===== src/rtl/mem_wb_reg_pkg.sv =====
// Shared pipeline definitions for the MEM/WB boundary: writeback select encodings,
// the hard-wired zero register, and the WB entry layouts.
package mem_wb_reg_pkg;

  localparam logic [1:0] WB_SEL_DMEM = 2'b00;
  localparam logic [1:0] WB_SEL_ALU  = 2'b01;
  localparam logic [1:0] WB_SEL_LINK = 2'b10;

  localparam logic [4:0] GPR_ZERO = 5'd0;

  // Raw fields captured from the MEM stage; wdata is resolved after the register.
  typedef struct packed {
    logic        valid;
    logic        we;
    logic [4:0]  waddr;
    logic [1:0]  sel;
    logic [31:0] alu_result;
    logic [31:0] dmem_rdata;
    logic [31:0] pc;
  } wb_reg_t;

  // Resolved writeback entry, as seen by the register file and forwarding.
  typedef struct packed {
    logic        valid;
    logic        we;
    logic [4:0]  waddr;
    logic [31:0] wdata;
  } wb_entry_t;

  function automatic logic [31:0] wb_select(input logic [1:0]  sel,
                                            input logic [31:0] alu_result,
                                            input logic [31:0] dmem_rdata,
                                            input logic [31:0] pc,
                                            input logic [31:0] link_offset);
    logic [31:0] data;
    case (sel)
      WB_SEL_DMEM: data = dmem_rdata;
      WB_SEL_LINK: data = pc + link_offset;
      default:     data = alu_result;
    endcase
    return data;
  endfunction

  // An entry only really writes when it is valid, enabled and not aimed at $0.
  function automatic logic eff_we(input wb_entry_t e);
    return e.valid & e.we & (e.waddr != GPR_ZERO);
  endfunction

endpackage


===== src/rtl/mem_wb_reg_fwd_match.sv =====
// Forwarding lookup for one ID-stage source operand against the WB entry and
// the one-deep history entry; the WB entry is the younger and wins.
module wb_fwd_match
  import mem_wb_reg_pkg::*;
(
  input  logic [4:0]  i_query_addr,
  input  wb_entry_t   i_wb,
  input  wb_entry_t   i_hist,
  output logic        o_hit,
  output logic [31:0] o_data
);

  logic w_query_live;
  logic w_wb_match;
  logic w_hist_match;

  assign w_query_live = (i_query_addr != GPR_ZERO);
  assign w_wb_match   = w_query_live & eff_we(i_wb) & (i_wb.waddr == i_query_addr);
  assign w_hist_match = w_query_live & eff_we(i_hist) & (i_hist.waddr == i_query_addr);

  always_comb begin
    o_hit  = 1'b0;
    o_data = '0;
    if (w_wb_match) begin
      o_hit  = 1'b1;
      o_data = i_wb.wdata;
    end else if (w_hist_match) begin
      o_hit  = 1'b1;
      o_data = i_hist.wdata;
    end
  end

endmodule


===== src/rtl/mem_wb_reg.sv =====
// MEM/WB pipeline register: holds the writeback entry, a one-deep history of the
// previous entry for late forwarding, and the retired-instruction counter.
module mem_wb_reg
  import mem_wb_reg_pkg::*;
#(
  parameter logic [31:0] PC_LINK_OFFSET = 32'd4
) (
  input  logic        clk,
  input  logic        reset,
  input  logic        ena,
  input  logic        flush,
  input  logic        mem_valid,
  input  logic        mem_GPR_we,
  input  logic [4:0]  mem_GPR_waddr,
  input  logic [1:0]  mem_GPR_wdata_select,
  input  logic [31:0] mem_alu_result,
  input  logic [31:0] mem_dmem_rdata,
  input  logic [31:0] mem_pc,
  input  logic [4:0]  id_rs_addr,
  input  logic [4:0]  id_rt_addr,
  output logic        wb_GPR_we,
  output logic [4:0]  wb_GPR_waddr,
  output logic [31:0] wb_GPR_wdata,
  output logic        fwd_rs_hit,
  output logic        fwd_rt_hit,
  output logic [31:0] fwd_rs_data,
  output logic [31:0] fwd_rt_data,
  output logic [31:0] instret
);

  wb_reg_t     r_wb;
  wb_entry_t   r_hist;
  logic [31:0] r_instret;

  wb_reg_t     w_wb_next;
  wb_entry_t   w_wb_entry;

  always_comb begin
    w_wb_next            = '0;
    w_wb_next.valid      = mem_valid;
    w_wb_next.we         = mem_GPR_we;
    w_wb_next.waddr      = mem_GPR_waddr;
    w_wb_next.sel        = mem_GPR_wdata_select;
    w_wb_next.alu_result = mem_alu_result;
    w_wb_next.dmem_rdata = mem_dmem_rdata;
    w_wb_next.pc         = mem_pc;
  end

  // Writeback data is resolved after the register so it is ready the same cycle.
  always_comb begin
    w_wb_entry       = '0;
    w_wb_entry.valid = r_wb.valid;
    w_wb_entry.we    = r_wb.we;
    w_wb_entry.waddr = r_wb.waddr;
    w_wb_entry.wdata = wb_select(r_wb.sel, r_wb.alu_result, r_wb.dmem_rdata, r_wb.pc,
                                 PC_LINK_OFFSET);
  end

  always_ff @(posedge clk or negedge reset) begin
    if (!reset) begin
      r_wb      <= '0;
      r_hist    <= '0;
      r_instret <= '0;
    end else if (ena) begin
      r_hist <= w_wb_entry;
      if (flush) begin
        r_wb <= '0;
      end else begin
        r_wb <= w_wb_next;
        if (mem_valid) begin
          r_instret <= r_instret + 32'd1;
        end
      end
    end
  end

  assign wb_GPR_we    = eff_we(w_wb_entry);
  assign wb_GPR_waddr = r_wb.waddr;
  assign wb_GPR_wdata = w_wb_entry.wdata;
  assign instret      = r_instret;

  wb_fwd_match u_fwd_rs (
    .i_query_addr (id_rs_addr),
    .i_wb         (w_wb_entry),
    .i_hist       (r_hist),
    .o_hit        (fwd_rs_hit),
    .o_data       (fwd_rs_data)
  );

  wb_fwd_match u_fwd_rt (
    .i_query_addr (id_rt_addr),
    .i_wb         (w_wb_entry),
    .i_hist       (r_hist),
    .o_hit        (fwd_rt_hit),
    .o_data       (fwd_rt_data)
  );

endmodule

===== config.mk =====
export PLATFORM = asap7
export DESIGN_NAME = mem_wb_reg
export DESIGN_NICKNAME = d
export VERILOG_FILES = /design/src/rtl/mem_wb_reg_pkg.sv /design/src/rtl/mem_wb_reg_fwd_match.sv /design/src/rtl/mem_wb_reg.sv
export SDC_FILE = /design/constraint.sdc
export NUM_CORES = 1
export LEC_CHECK = 0
export ABC_CLOCK_PERIOD_IN_PS = 640
export BUFFER_PORTS_ARGS = -buffer_cell BUFx4_ASAP7_75t_R
export CAP_MARGIN = 30
export CORE_UTILIZATION = 25
export CORNER = WC
export CTS_CLUSTER_SIZE = 25
export DETAILED_ROUTE_END_ITERATION = 8
export PLACE_DENSITY = 0.54
export SYNTH_ARGS = -nofsm -noshare
export SYNTH_HDL_FRONTEND = slang
export SYNTH_HIERARCHICAL = 1
export SYNTH_MINIMUM_KEEP_SIZE = 0
export SYNTH_SLANG_ARGS = --single-unit

===== constraint.sdc =====
# times in ps, capacitances in fF
create_clock -name clk -period 640 [get_ports clk]
set_clock_uncertainty 20 [all_clocks]
set_input_delay 128 -clock clk [delete_from_list [all_inputs] [get_ports clk]]
set_output_delay 128 -clock clk [all_outputs]
set_load 5 [all_outputs]

# After elaboration in Yosys (flattened, before gate mapping)
# Cells that the tools add are included.
totals:
  register_bits: 176
  latchBits: 0
  mem_bits_rw: 0
  mem_bits_ro: 0
  in_bits: 119
  out_inout_bits: 136
  word_cells: 48
  mem_count: 0
classes:
  add_sub_neg: 2
  multipliers: 0
  div_mod_pow: 0
  order_cmp: 0
  n_eq_ne: 5
  shift: 0
  muxes: 10
  n_bitwise: 13
  n_reduce_logical: 6
ops:
  columns: ["cell", "count"]
  rows:
  - ["32-bit two-way mux", 4]
  - ["105-bit two-way mux", 1]
  - ["32-bit case mux with 2 select lines", 1]
  - ["32-bit by 1-bit adder with 32-bit output, second input constant", 1]
  - ["32-bit by 3-bit adder with 32-bit output, second input constant", 1]
  - ["5-bit == test", 4]
  - ["5-bit nonzero test", 4]
  - ["1-bit bitwise AND", 12]
  - ["1-bit two-way mux", 4]
  - ["3-bit AND reduction", 1]
  - ["2-bit == test, second input constant", 1]
  - ["2-bit zero test", 1]
  - ["1-bit NOT", 1]

# Longest topological paths before layout
# Gate-level depths: netlist of the first run.
depth:
  ltp_word: 6
  ltp_mapped: 9
  mapped_depth_nobuf: 7

# By module
# Netlist of the first run, hierarchy kept.
modules_own_cells:
  columns: ["mod", "n_inst", "cells_each", "area_each_um2", "seq_area_each_um2"]
  rows:
  - ["mem_wb_reg", 1, 962, 134.194, 66.718]
  - ["wb_fwd_match", 2, 144, 15.411, 0.000]

# Least setup slack after synthesis of the first run
# No wires, ideal clock.
synth_path:
  kind: "register to output"
  from: "register r_wb[6] (netlist bit)"
  to: "output fwd_rs_data[31]"
  arrival_ps: 578.5
  required_time_ps: 492.0
  slack_ps: -86.5
  path_stages_with_launch: 9
  n_path_buf: 1
  path_cell_list: "DFFASRHQNx1 > OR5x1 > BUFx3 > OR4x1 > NOR3x1 > XNOR2x2 > AO21x1 > AND4x2 > AO21x1"
synth_via:
  elab_chain_cells: 3
synth_rtl:
  columns: ["item", "line", "rtl"]
  rows:
  - ["from (decl)", "mem_wb_reg.sv:31", "wb_reg_t r_wb;"]
  - ["from (signal assigned)", "mem_wb_reg.sv:69", "r_wb <= w_wb_next;"]
  - ["32-bit by 3-bit adder with 32-bit output", "mem_wb_reg_pkg.sv:38", "WB_SEL_LINK: data = pc + link_offset;"]
  - ["32-bit case mux with 2 select lines", "mem_wb_reg_pkg.sv:36", "case (sel)"]
  - ["net wb_GPR_wdata[31]", "mem_wb_reg.sv:23", "output logic [31:0] wb_GPR_wdata,"]
  - ["32-bit two-way mux", "mem_wb_reg_fwd_match.sv:24", "if (w_wb_match) begin"]
  - ["to (decl)", "mem_wb_reg.sv:26", "output logic [31:0] fwd_rs_data,"]
# The timed path passes the listed nets, and every way through them passes these cells.

# Worst setup path after layout of the first run
layout_path:
  from: "register r_wb[4] (netlist bit)"
  to: "output fwd_rs_data[31]"
layout_via:
  elab_chain_cells: 3
layout_rtl:
  columns: ["item", "line"]
  rows:
  - ["32-bit by 3-bit adder with 32-bit output", "mem_wb_reg_pkg.sv:38"]
  - ["32-bit case mux with 2 select lines", "mem_wb_reg_pkg.sv:36"]
  - ["32-bit two-way mux", "mem_wb_reg_fwd_match.sv:24"]
# No other way between the ends.

==> results of run 1 <==
-- layer usage --
metal	GRT usage, %	vias up
M1	-	5254
M2	20.2	8040
M3	16.2	1015
M4	4.08	166
M5	2.63	2
M6	0	2
M7	0	-
-- worst reg2reg max path, delay by kind of cell (launching register included) --
family / cells / stage delay (ps)
AOI/OAI and AO/OA: 3 / 91
and+or+nand+nor: 2 / 182
DFF: 1 / 92
buffers and inverters: 5 / 165
-- logic make-up after synthesis --
| family | count (synthesis) | share of synthesized area (%) |
|---|---|---|
| other | 1 | 0.0265 |
| flip-flops | 176 | 40.4 |
| buffers and inverters | 304 | 10.5 |
| XOR/XNOR | 50 | 4.90 |
| AND/OR/NAND/NOR | 422 | 24.9 |
| AO/OA/AOI/OAI | 297 | 19.3 |
-- report_power, final --
group	total (mW)	internal, mW	switching [mW]
combinational	0.252	0.116	0.133
clock	0.285	0.166	0.120
sequential	0.236	0.218	0.0177
-- synth_stat cells (24+ instances only) --
library cell,n
AND2x2,26
AND3x1,109
AND4x1,105
AND4x2,24
AO21x1,132
AO21x2,60
BUFx2,85
DFFASRHQNx1,176
INVx1,192
NAND2x1,34
OA21x2,26
OR3x1,33
OR4x1,41
XNOR2x2,44
-- cell type report --
cell class / instances / area share (%)
multi-input combinational: 772 / 35.8
sequential: 176 / 28.9
timing repair buffer: 455 / 21.6
inverter: 193 / 3.81
tie: 176 / 3.33
tap: 236 / 2.98
clock buffer: 20 / 2.55
clock inverter: 12 / 1.05
-- registers in the layout, indices dropped and copies added (netlist names) --
register and cells:
instret 32, wb_GPR_waddr 5, r_hist 39, r_wb 100
-- metrics by stage --
stage                     area, um2  util [%]  hold WS, ps  power [mW]  setup TNS, ps
after detailed placement        208      32.0         64.6       0.468          -2565
after floorplan                 174         -         60.3       0.388           -975
after CTS                       229      35.1         16.9       0.775         -12057
after global routing            231      35.5         15.9       0.802         -13537
final                           231      35.5         23.5       0.774         -11789
after global placement          208      32.0         63.5       0.467          -2436
-- repair_timing --
action / CTS / global route
resized for setup: 245 / 43
pin swaps: 55 / 37
setup buffers: 57 / 24
gates cloned: 7 / 1
hold endpoints to repair: 25 / 0
endpoints found under the setup margin: 98 / 97
hold buffers: 1 / 0
-- worst min path at each step --
stage | from | endpoint | slack, ps
floorplan | r_hist[13] | r_hist[13] | 60
global placement | r_hist[24] | r_hist[24] | 64
detailed placement | r_hist[19] | r_hist[19] | 65
CTS | reset | r_wb[84] | 17
global route | reset | r_wb[92] | 16
finish | reset | r_wb[92] | 23
==> summary.txt, run 1 <==
Clock tree
  – Clock transition at the registers of the reported paths: 21 ps
  – Clk Latency, worst-skew pair: 123 ps
  – CTS tree: done
  – Num CTS Buffers: 17
  – CTS Sinks: 176
  – Clock Path Buffers: 2
  – H-tree depth: 4
  – Clock root buffer: BUFx8

Yosys
  – Seq cells post-synth: 176
  – Top_reg_cell synth: DFFASRHQNx1
  – Synthesized area per cell: 0.132 um2
  – Post-Syn Area: 165 um2
  – Post-synth ARST share: 100%
  – Post-synthesis sequential area ratio: 40.4%
  – Yosys warns: 34
  – Syn Inst Count: 1250
  – Yosys top cell area share: 40.4%
  – Yosys cell types: 44
  – Area leader, netlist: DFFASRHQNx1
  – Synth area leaders: DFFASRHQNx1 40%, AO21x1 7.0%, AND4x1 6.5%

Timing
  – RSZ-0062 raised after global routing: true
  – Crit path time final: 824 ps
  – Post-route setup slack: -184 ps
  – Worst slew pin tran: 225 ps
  – Slew Viols, Final: 0
  – Final period util: 129%
  – Rel. slew slack: 29.8%
  – Fmax: 1210 MHz
  – Final Hold Fails: 0
  – Final setup violation count: 93

Place
  – Gpl congestion: 0.586
  – Pre-CTS WS: -79.5 ps
  – IO Port Bufs: 254
  – Dpl cells: 1935
  – Dpl hpwl: 4.25 mm

Die
  – Core area: 651 um2
  – I/O pin count: 255
  – Initial core utilization: 25.3%
  – Die area: 767 um2
  – # rows: 94
  – Die Y: 27.7 um
  – Chip width: 27.7 um

Route
  – DR DRC count: 0
  – Routed length per instance: 2.78 um
  – Drt total wl: 5.66 mm
  – DRT Pass-1 Iters: 4
  – Via count: 14500
  – Top sig layer: M7
  – WL M2: 2.21 mm
  – Drt via density: 7.10
  – Post-route ant nets: 0
  – M3 WL: 2.54 mm
  – Drt initial violations: 420
  – M4 WL: 664 um

Setup path
  – Setup crit end kind: primary output
  – Critical Path Stages: 9
  – CP max stage delay: 97 ps
  – Crit path from: r_wb[4]
  – Crit path top cell by count: AO21x2
  – Crit-path leading delay family: simple AND/OR/NAND/NOR gates
  – Crit-path cells: OR5x1 -> BUFx3 -> OR4x1 -> NOR3x1 -> XNOR2x2 -> AO21x2 -> AND4x2 -> AO21x2 -> BUFx6f
  – Critical path class: reg2out
  – Worst r2r path cells: 10
  – Slowest cell on the critical path: OR5x1
  – WP data required: 492 ps
  – Reg-to-reg critical path startpoint: r_wb[4]
  – CP max FO: 4
  – RR Endpoint: r_hist[25]
  – Critical Path Start Type: flop
  – Crit path to: fwd_rs_data[31]
  – Reg-to-reg setup timing slack: 56 ps
  – Buf/Inv on CP: 2
  – Crit path DAT: 676 ps

Job
  – Max_cap viols: 0

Power
  – Pwr/cell area: 3350 nW/um2
  – Leak: 3090 nW
  – Max VDD drop: 1480 uV

Cells and area
  – Flip-flop and latch area: 66.7 um2
  – Non-filler instance count after layout: 2040
  – Fraction of layout cells with a size suffix above 1: 42.5%
  – Layout area overhead: 40.0%
  – Nets: 1910
  – Antenna cells: 0
  – Commonest non-fill, non-tap cell in the layout: BUFx4
  – Fillers: 3181
  – Most frequent cells in the layout: 177 x BUFx4, 176 x INVx1, 176 x DFFASRHQNx1, 176 x TIEHIx1, 119 x AO21x1
  – Area of the multi-input gates: 82.8 um2

Global route
  – Total grt overflow: 0
  – Largest net degree at the start of global routing: 64
  – Vias in the first global route: 13100
  – Global Route Usage Sum: 8.74%
  – First-pass GRT wire length: 8.12 mm

Run status
  – Failing checks: negative setup slack
  – Status: finished, violations left

Hold path
  – Hold WC Path Type: in2async
Power figures use the tool's default switching activity.
==> inputs of run 2 (changes only) <==
--- a/config.mk
+++ b/config.mk
@@ -15,6 +15,4 @@
 export PLACE_DENSITY = 0.54
 export SYNTH_ARGS = -nofsm -noshare
 export SYNTH_HDL_FRONTEND = slang
-export SYNTH_HIERARCHICAL = 1
-export SYNTH_MINIMUM_KEEP_SIZE = 0
 export SYNTH_SLANG_ARGS = --single-unit
==> run 2 against run 1 <==
Against the previous run: the run still ends with negative setup slack unresolved; clock power about the same; global-route usage decreased by 0.78 points; synthesized cell count decreased by 12%; critical path depth unchanged; sequential cell count unchanged; worst setup slack improved by 69 ps; area after synthesis decreased by 8.1%; fmax increased by 9.1%; register-to-register slack improved by 37 ps; cell area decreased by 7.3%; sequential power increased by 2%; largest power group unchanged.
==> summary.txt, run 2 <==
Power
  – Leak: 2750 nW
  – Max VDD drop: 1390 uV
  – Power, Total: 0.748 mW
  – Pwr/cell area: 3490 nW/um2

Global route
  – First-pass GRT wire length: 6.87 mm
  – Total grt overflow: 0
  – Vias in the first global route: 11500
  – Largest net degree at the start of global routing: 72
  – Global Route Usage Sum: 7.96%

Setup path
  – WP data required: 492 ps
  – CP max stage delay: 95 ps
  – Critical path class: reg2out
  – Slowest cell on the critical path: DFFASRHQNx1
  – CP max FO: 6
  – Crit-path cells: BUFx3 -> XNOR2x2 -> OR3x1 -> OR5x1 -> BUFx6f -> NAND2x2 -> BUFx6f -> OAI22x1 -> BUFx6f
  – Crit path DAT: 607 ps
  – Crit path top cell by count: BUFx6f
  – Setup crit end kind: primary output
  – Critical Path Start Type: flop

Place
  – Gpl congestion: 0.554
  – Placed cell areas: 192 um2
  – Dpl cells: 1705
  – IO Port Bufs: 254
  – Pre-CTS WS: -43.3 ps
  – Dpl hpwl: 3.52 mm

Die
  – Die Y: 26.6 um
  – Core area: 597 um2
  – Die area: 709 um2
  – I/O pin count: 255
  – # rows: 90
  – Chip width: 26.6 um
  – Initial core utilization: 25.4%

Cells and area
  – Fraction of layout cells with a size suffix above 1: 40.3%
  – Antenna cells: 0
  – Util after Layout: 35.8%
  – Nets: 1736
  – Layout area overhead: 41.1%
  – Top reg by flops: r_wb
  – Most frequent cells in the layout: 176 x DFFASRHQNx1, 176 x TIEHIx1, 155 x BUFx4
  – Non-filler instance count after layout: 1810
  – Max FFs per register: 100
  – Post-route cell area: 214 um2

Yosys
  – Synth cell count leaders: 176 x DFFASRHQNx1, 174 x INVx1, 142 x AO21x1
  – Area leader, netlist: DFFASRHQNx1
  – Top_reg_cell synth: DFFASRHQNx1
  – Synthesized area per cell: 0.138 um2
  – Count leader, synth: DFFASRHQNx1
  – Post-synthesis sequential area ratio: 44.0%
  – Syn Inst Count: 1096
  – Yosys cell types: 39
  – Yosys warns: 1
  – Yosys top cell area share: 44.0%
  – Post-Syn Area: 152 um2
  – Synth area leaders: DFFASRHQNx1 44%, AO21x1 8.2%, AND3x1 7.6%
  – Seq cells post-synth: 176
  – Post-synth ARST share: 100%

Timing
  – Post-route setup slack: -115 ps
  – Fmax: 1320 MHz
  – Crit path time final: 755 ps
  – RSZ-0062 raised after global routing: true
  – Final setup violation count: 97
  – Rel. slew slack: 22.2%
  – Slew Viols, Final: 0
  – Final Hold Fails: 0
  – Worst slew pin tran: 249 ps
  – Final period util: 118%

Route
  – DRT Pass-1 Iters: 4
  – Drt total wl: 4.67 mm
  – DR DRC count: 0
  – Post-route ant nets: 0
  – Via count: 12400
  – Routed length per instance: 2.58 um
  – Drt initial violations: 288
  – Drt via density: 6.86

Run status
  – Status: finished, violations left
  – Failing checks: negative setup slack

Clock tree
  – Clock Path Buffers: 2
  – Clock transition at the registers of the reported paths: 22 ps
  – CTS Sinks: 176
  – Clk Latency, worst-skew pair: 123 ps
  – Clock root buffer: BUFx8
  – H-tree depth: 4
  – CTS tree: done
  – Num CTS Buffers: 17

Hold path
  – Hold WC Path Type: in2async

Job
  – Max_cap viols: 0
run 2: cell types whose count changed after synthesis, moves of 15 or more:
cell,delta
AOI22x1,-18
OAI22x1,+46
AND3x1,+23
OA21x2,+15
AO21x2,-58
INVx1,-18
AND4x2,-24
AND4x1,-98
run 2: stage by stage:
step / hold slack, ps / TNS (ps)
2_1_floorplan: 63.4 / -4.51
3_3_place_gp: 66.9 / -1945
3_5_place_dp: 67.8 / -2047
4_1_cts: 17.5 / -9608
5_1_grt: 9.32 / -11152
6_report: 16.4 / -8894
run 2: timing repair:
action,in CTS,in global routing
setup buffers,33,29
hold buffers,1,0
gates cloned,10,2
setup endpoints to repair,98,98
pin swaps,57,45
endpoints found under the hold margin,4,0
gates resized for setup,266,62
run 2: cell type report:
cell class | instances | area [um2]
clock inverters | 14 | 2.93
inverters | 175 | 8.18
repair inverters | 2 | 0.146
repair buffers | 413 | 45.9
clock buffers | 18 | 5.51
well taps | 180 | 5.25
flip-flops and latches | 176 | 66.7
multi-input cells | 656 | 71.7
tie cells | 176 | 7.70
fillers | 2858 | 383
run 2: final timing paths:
check | cells after the start | from | to | slack (ps)
max | 9 | wb_GPR_waddr[2] | fwd_rs_data[7] | -115
min | 2 | reset | r_hist[5] | 16
max reg2reg | 10 | r_wb[3] | r_hist[6] | 93
min reg2reg | 1 | r_hist[38] | r_hist[38] | 66
max in group asynchronous | 3 | reset | r_wb[1] | 384
min in group clk | 3 | mem_alu_result[1] | r_wb[65] | 45
run 2: cell families after synthesis:
| group | Yosys count | share of synthesized area [%] |
|---|---|---|
| XOR/XNOR | 52 | 5.50 |
| flip-flops | 176 | 44.0 |
| buffers and inverters | 263 | 9.61 |
| AO/OA/AOI/OAI | 305 | 22.7 |
| AND/OR/NAND/NOR | 299 | 18.1 |
| other | 1 | 0.0288 |
run 2: per-layer routing:
metal	global-route usage, %	share of wire [%]	up-vias	routed length [um]
M4	2.66	7.7	156	362
M5	2.51	4.2	2	198
M3	15.0	46	689	2170
M2	18.9	42	6987	1950
M6	0	0	0	0
M7	0	0	-	0
M1	-	-	4586	-
run 2: power breakdown:
part	total, mW	switching [mW]	internal [mW]
registers	0.241	0.0220	0.218
clock network	0.286	0.127	0.159
logic	0.221	0.112	0.106
total	0.748	0.261	0.484
run 2: critical path: cells and delay by family, from the launching register on:
family          cells  cell delay, ps
compound gates      1              21
flops               1              95
buf+inv             4             157
simple gates        3             154
xor+xnor            1              52
==> inputs of run 3 (changes only) <==
--- a/config.mk
+++ b/config.mk
@@ -12,7 +12,8 @@
 export CORNER = WC
 export CTS_CLUSTER_SIZE = 25
 export DETAILED_ROUTE_END_ITERATION = 8
-export PLACE_DENSITY = 0.54
+export PLACE_DENSITY_LB_ADDON = 0.05
+export SLEW_MARGIN = 20
 export SYNTH_ARGS = -nofsm -noshare
 export SYNTH_HDL_FRONTEND = slang
 export SYNTH_SLANG_ARGS = --single-unit
==> run 3 against run 2 <==
Against the previous run: the run still ends with negative setup slack unresolved; die area stayed put; fmax hardly changed; worst hold slack better by 12 ps; wire length is 4.9% higher; count of clock-buffer cells in the layout is 7 higher; first-iteration DRC count is 16% lower; sequential cell count stayed put; combinational power hardly changed; critical path type unchanged.
==> summary.txt, run 3 (same netlist as run 2, synthesis figures left out) <==
Run status
  – Status: finished, violations left
  – Failing checks: negative setup slack

Setup path
  – RR Endpoint: r_hist[23]
  – Crit path DAT: 607 ps
  – Slowest cell on the critical path: OR5x1
  – Reg-to-reg setup timing slack: 95 ps
  – Setup crit end kind: primary output
  – CP max stage delay: 96 ps
  – CP max FO: 6
  – Critical path class: reg2out
  – Reg-to-reg critical path startpoint: r_wb[5]
  – Crit path to: fwd_rs_data[5]
  – Worst r2r path cells: 8
  – Critical Path Start Type: flop
  – Crit-path cells: BUFx3 -> XNOR2x2 -> OR3x1 -> OR5x1 -> NAND2x2 -> BUFx12f -> OAI22x1 -> BUFx6f
  – WP data required: 492 ps
  – Crit path from: wb_GPR_waddr[2]

Die
  – # rows: 90
  – Die Y: 26.6 um
  – I/O pin count: 255
  – Die area: 709 um2
  – Chip width: 26.6 um
  – Core area: 597 um2
  – Initial core utilization: 25.4%

Clock tree
  – CTS Sinks: 176
  – Num CTS Buffers: 17
  – Clock root buffer: BUFx8
  – Clock transition at the registers of the reported paths: 21 ps
  – Clock Path Buffers: 2
  – CTS tree: done
  – Clk Latency, worst-skew pair: 120 ps
  – H-tree depth: 4

Timing
  – Slew Viols, Final: 0
  – Final Hold Fails: 0
  – Crit path time final: 755 ps
  – Hold_ws: 28.0 ps
  – Rel. slew slack: 30.7%
  – Setup TNS: -8841 ps
  – Worst slew pin tran: 222 ps
  – Fmax: 1320 MHz
  – Post-route setup slack: -115 ps
  – Final period util: 118%
  – RSZ-0062 raised after global routing: true
  – Final setup violation count: 94

Cells and area
  – Max FFs per register: 100
  – Flip-flop and latch area: 66.7 um2
  – Fillers: 3056
  – Post-route cell area: 214 um2
  – Non-filler instance count after layout: 1820
  – Nets: 1746
  – Layout area overhead: 41.1%
  – Antenna cells: 0
  – Most frequent cells in the layout: 176 x DFFASRHQNx1, 176 x TIEHIx1, 158 x BUFx4
  – Area of the multi-input gates: 72.1 um2
  – Fraction of layout cells with a size suffix above 1: 40.9%
  – Top reg by flops: r_wb

Route
  – Via count: 12500
  – Routed length per instance: 2.69 um
  – DRT Pass-1 Iters: 3
  – Drt via density: 6.86
  – Drt total wl: 4.90 mm
  – Drt initial violations: 243
  – DR DRC count: 0
  – Post-route ant nets: 0

Place
  – Placed cell areas: 192 um2
  – Gpl congestion: 0.540
  – Dpl cells: 1710
  – IO Port Bufs: 254
  – Pre-CTS WS: -49.4 ps
  – Dpl hpwl: 3.68 mm

Global route
  – Largest net degree at the start of global routing: 80
  – Vias in the first global route: 11300
  – Global Route Usage Sum: 8.20%
  – Total grt overflow: 0
  – First-pass GRT wire length: 6.97 mm

Power
  – Leak: 2780 nW
  – Pwr/cell area: 3470 nW/um2
  – Max VDD drop: 1470 uV

Job
  – Max_cap viols: 0

Hold path
  – Hold WC Path Type: in2async
run 3: cell type report:
type,count,area share [%]
well taps,180,2.45
repair buffers,423,22.0
multi-input cells,656,33.7
inverters,175,3.83
flip-flops and latches,176,31.2
clock inverters,7,0.272
clock buffers,25,3.02
tie cells,176,3.59
repair inverters,2,0.0545
run 3: how the worst min path moves through the flow:
stage,startpoint,cells after the start,to
finish,reset,2,instret[23]
global route,reset,2,instret[23]
CTS,reset,1,instret[25]
detailed placement,r_hist[38],1,r_hist[38]
global placement,r_hist[38],1,r_hist[38]
floorplan,r_wb[104],1,r_wb[104]
run 3: where the power goes:
part           leakage (nW)  switching [mW]  internal, mW  total (mW)
registers               387          0.0220         0.219       0.241
clock network           147           0.109         0.170       0.280
logic                  2250           0.113         0.107       0.222
run 3: through the flow:
step                      power, mW  util [%]
final                         0.742      35.9
after global routing          0.772      35.9
after CTS                     0.742      34.8
after detailed placement      0.446      32.2
after global placement        0.446      32.2
after floorplan               0.374         -
run 3: timing repair:
item | 4_1_cts | 5_1_grt
setup buffers | 34 | 34
hold buffers | 0 | 1
gates resized for setup | 237 | 101
hold endpoints to repair | 0 | 1
pin swaps | 53 | 48
gates cloned | 6 | 7
endpoints found under the setup margin | 98 | 98
run 3: per-layer routing:
metal  wire length, um  vias up  GRT usage (%)
M6                   0        0              0
M3                2180      571           14.8
M7                   0        -              0
M1                   -     4605              -
M5                 217        0           2.84
M4                 330      154           2.72
M2                2170     7164           20.2
run 3: worst max-delay path: cells and delay by family (launching register included):
kind,cells,cell delay (ps)
xor gates and xnor gates,1,51
AOI/OAI and AO/OA,1,22
DFF,1,95
buffers and inverters,3,117
and+or+nand+nor,3,195
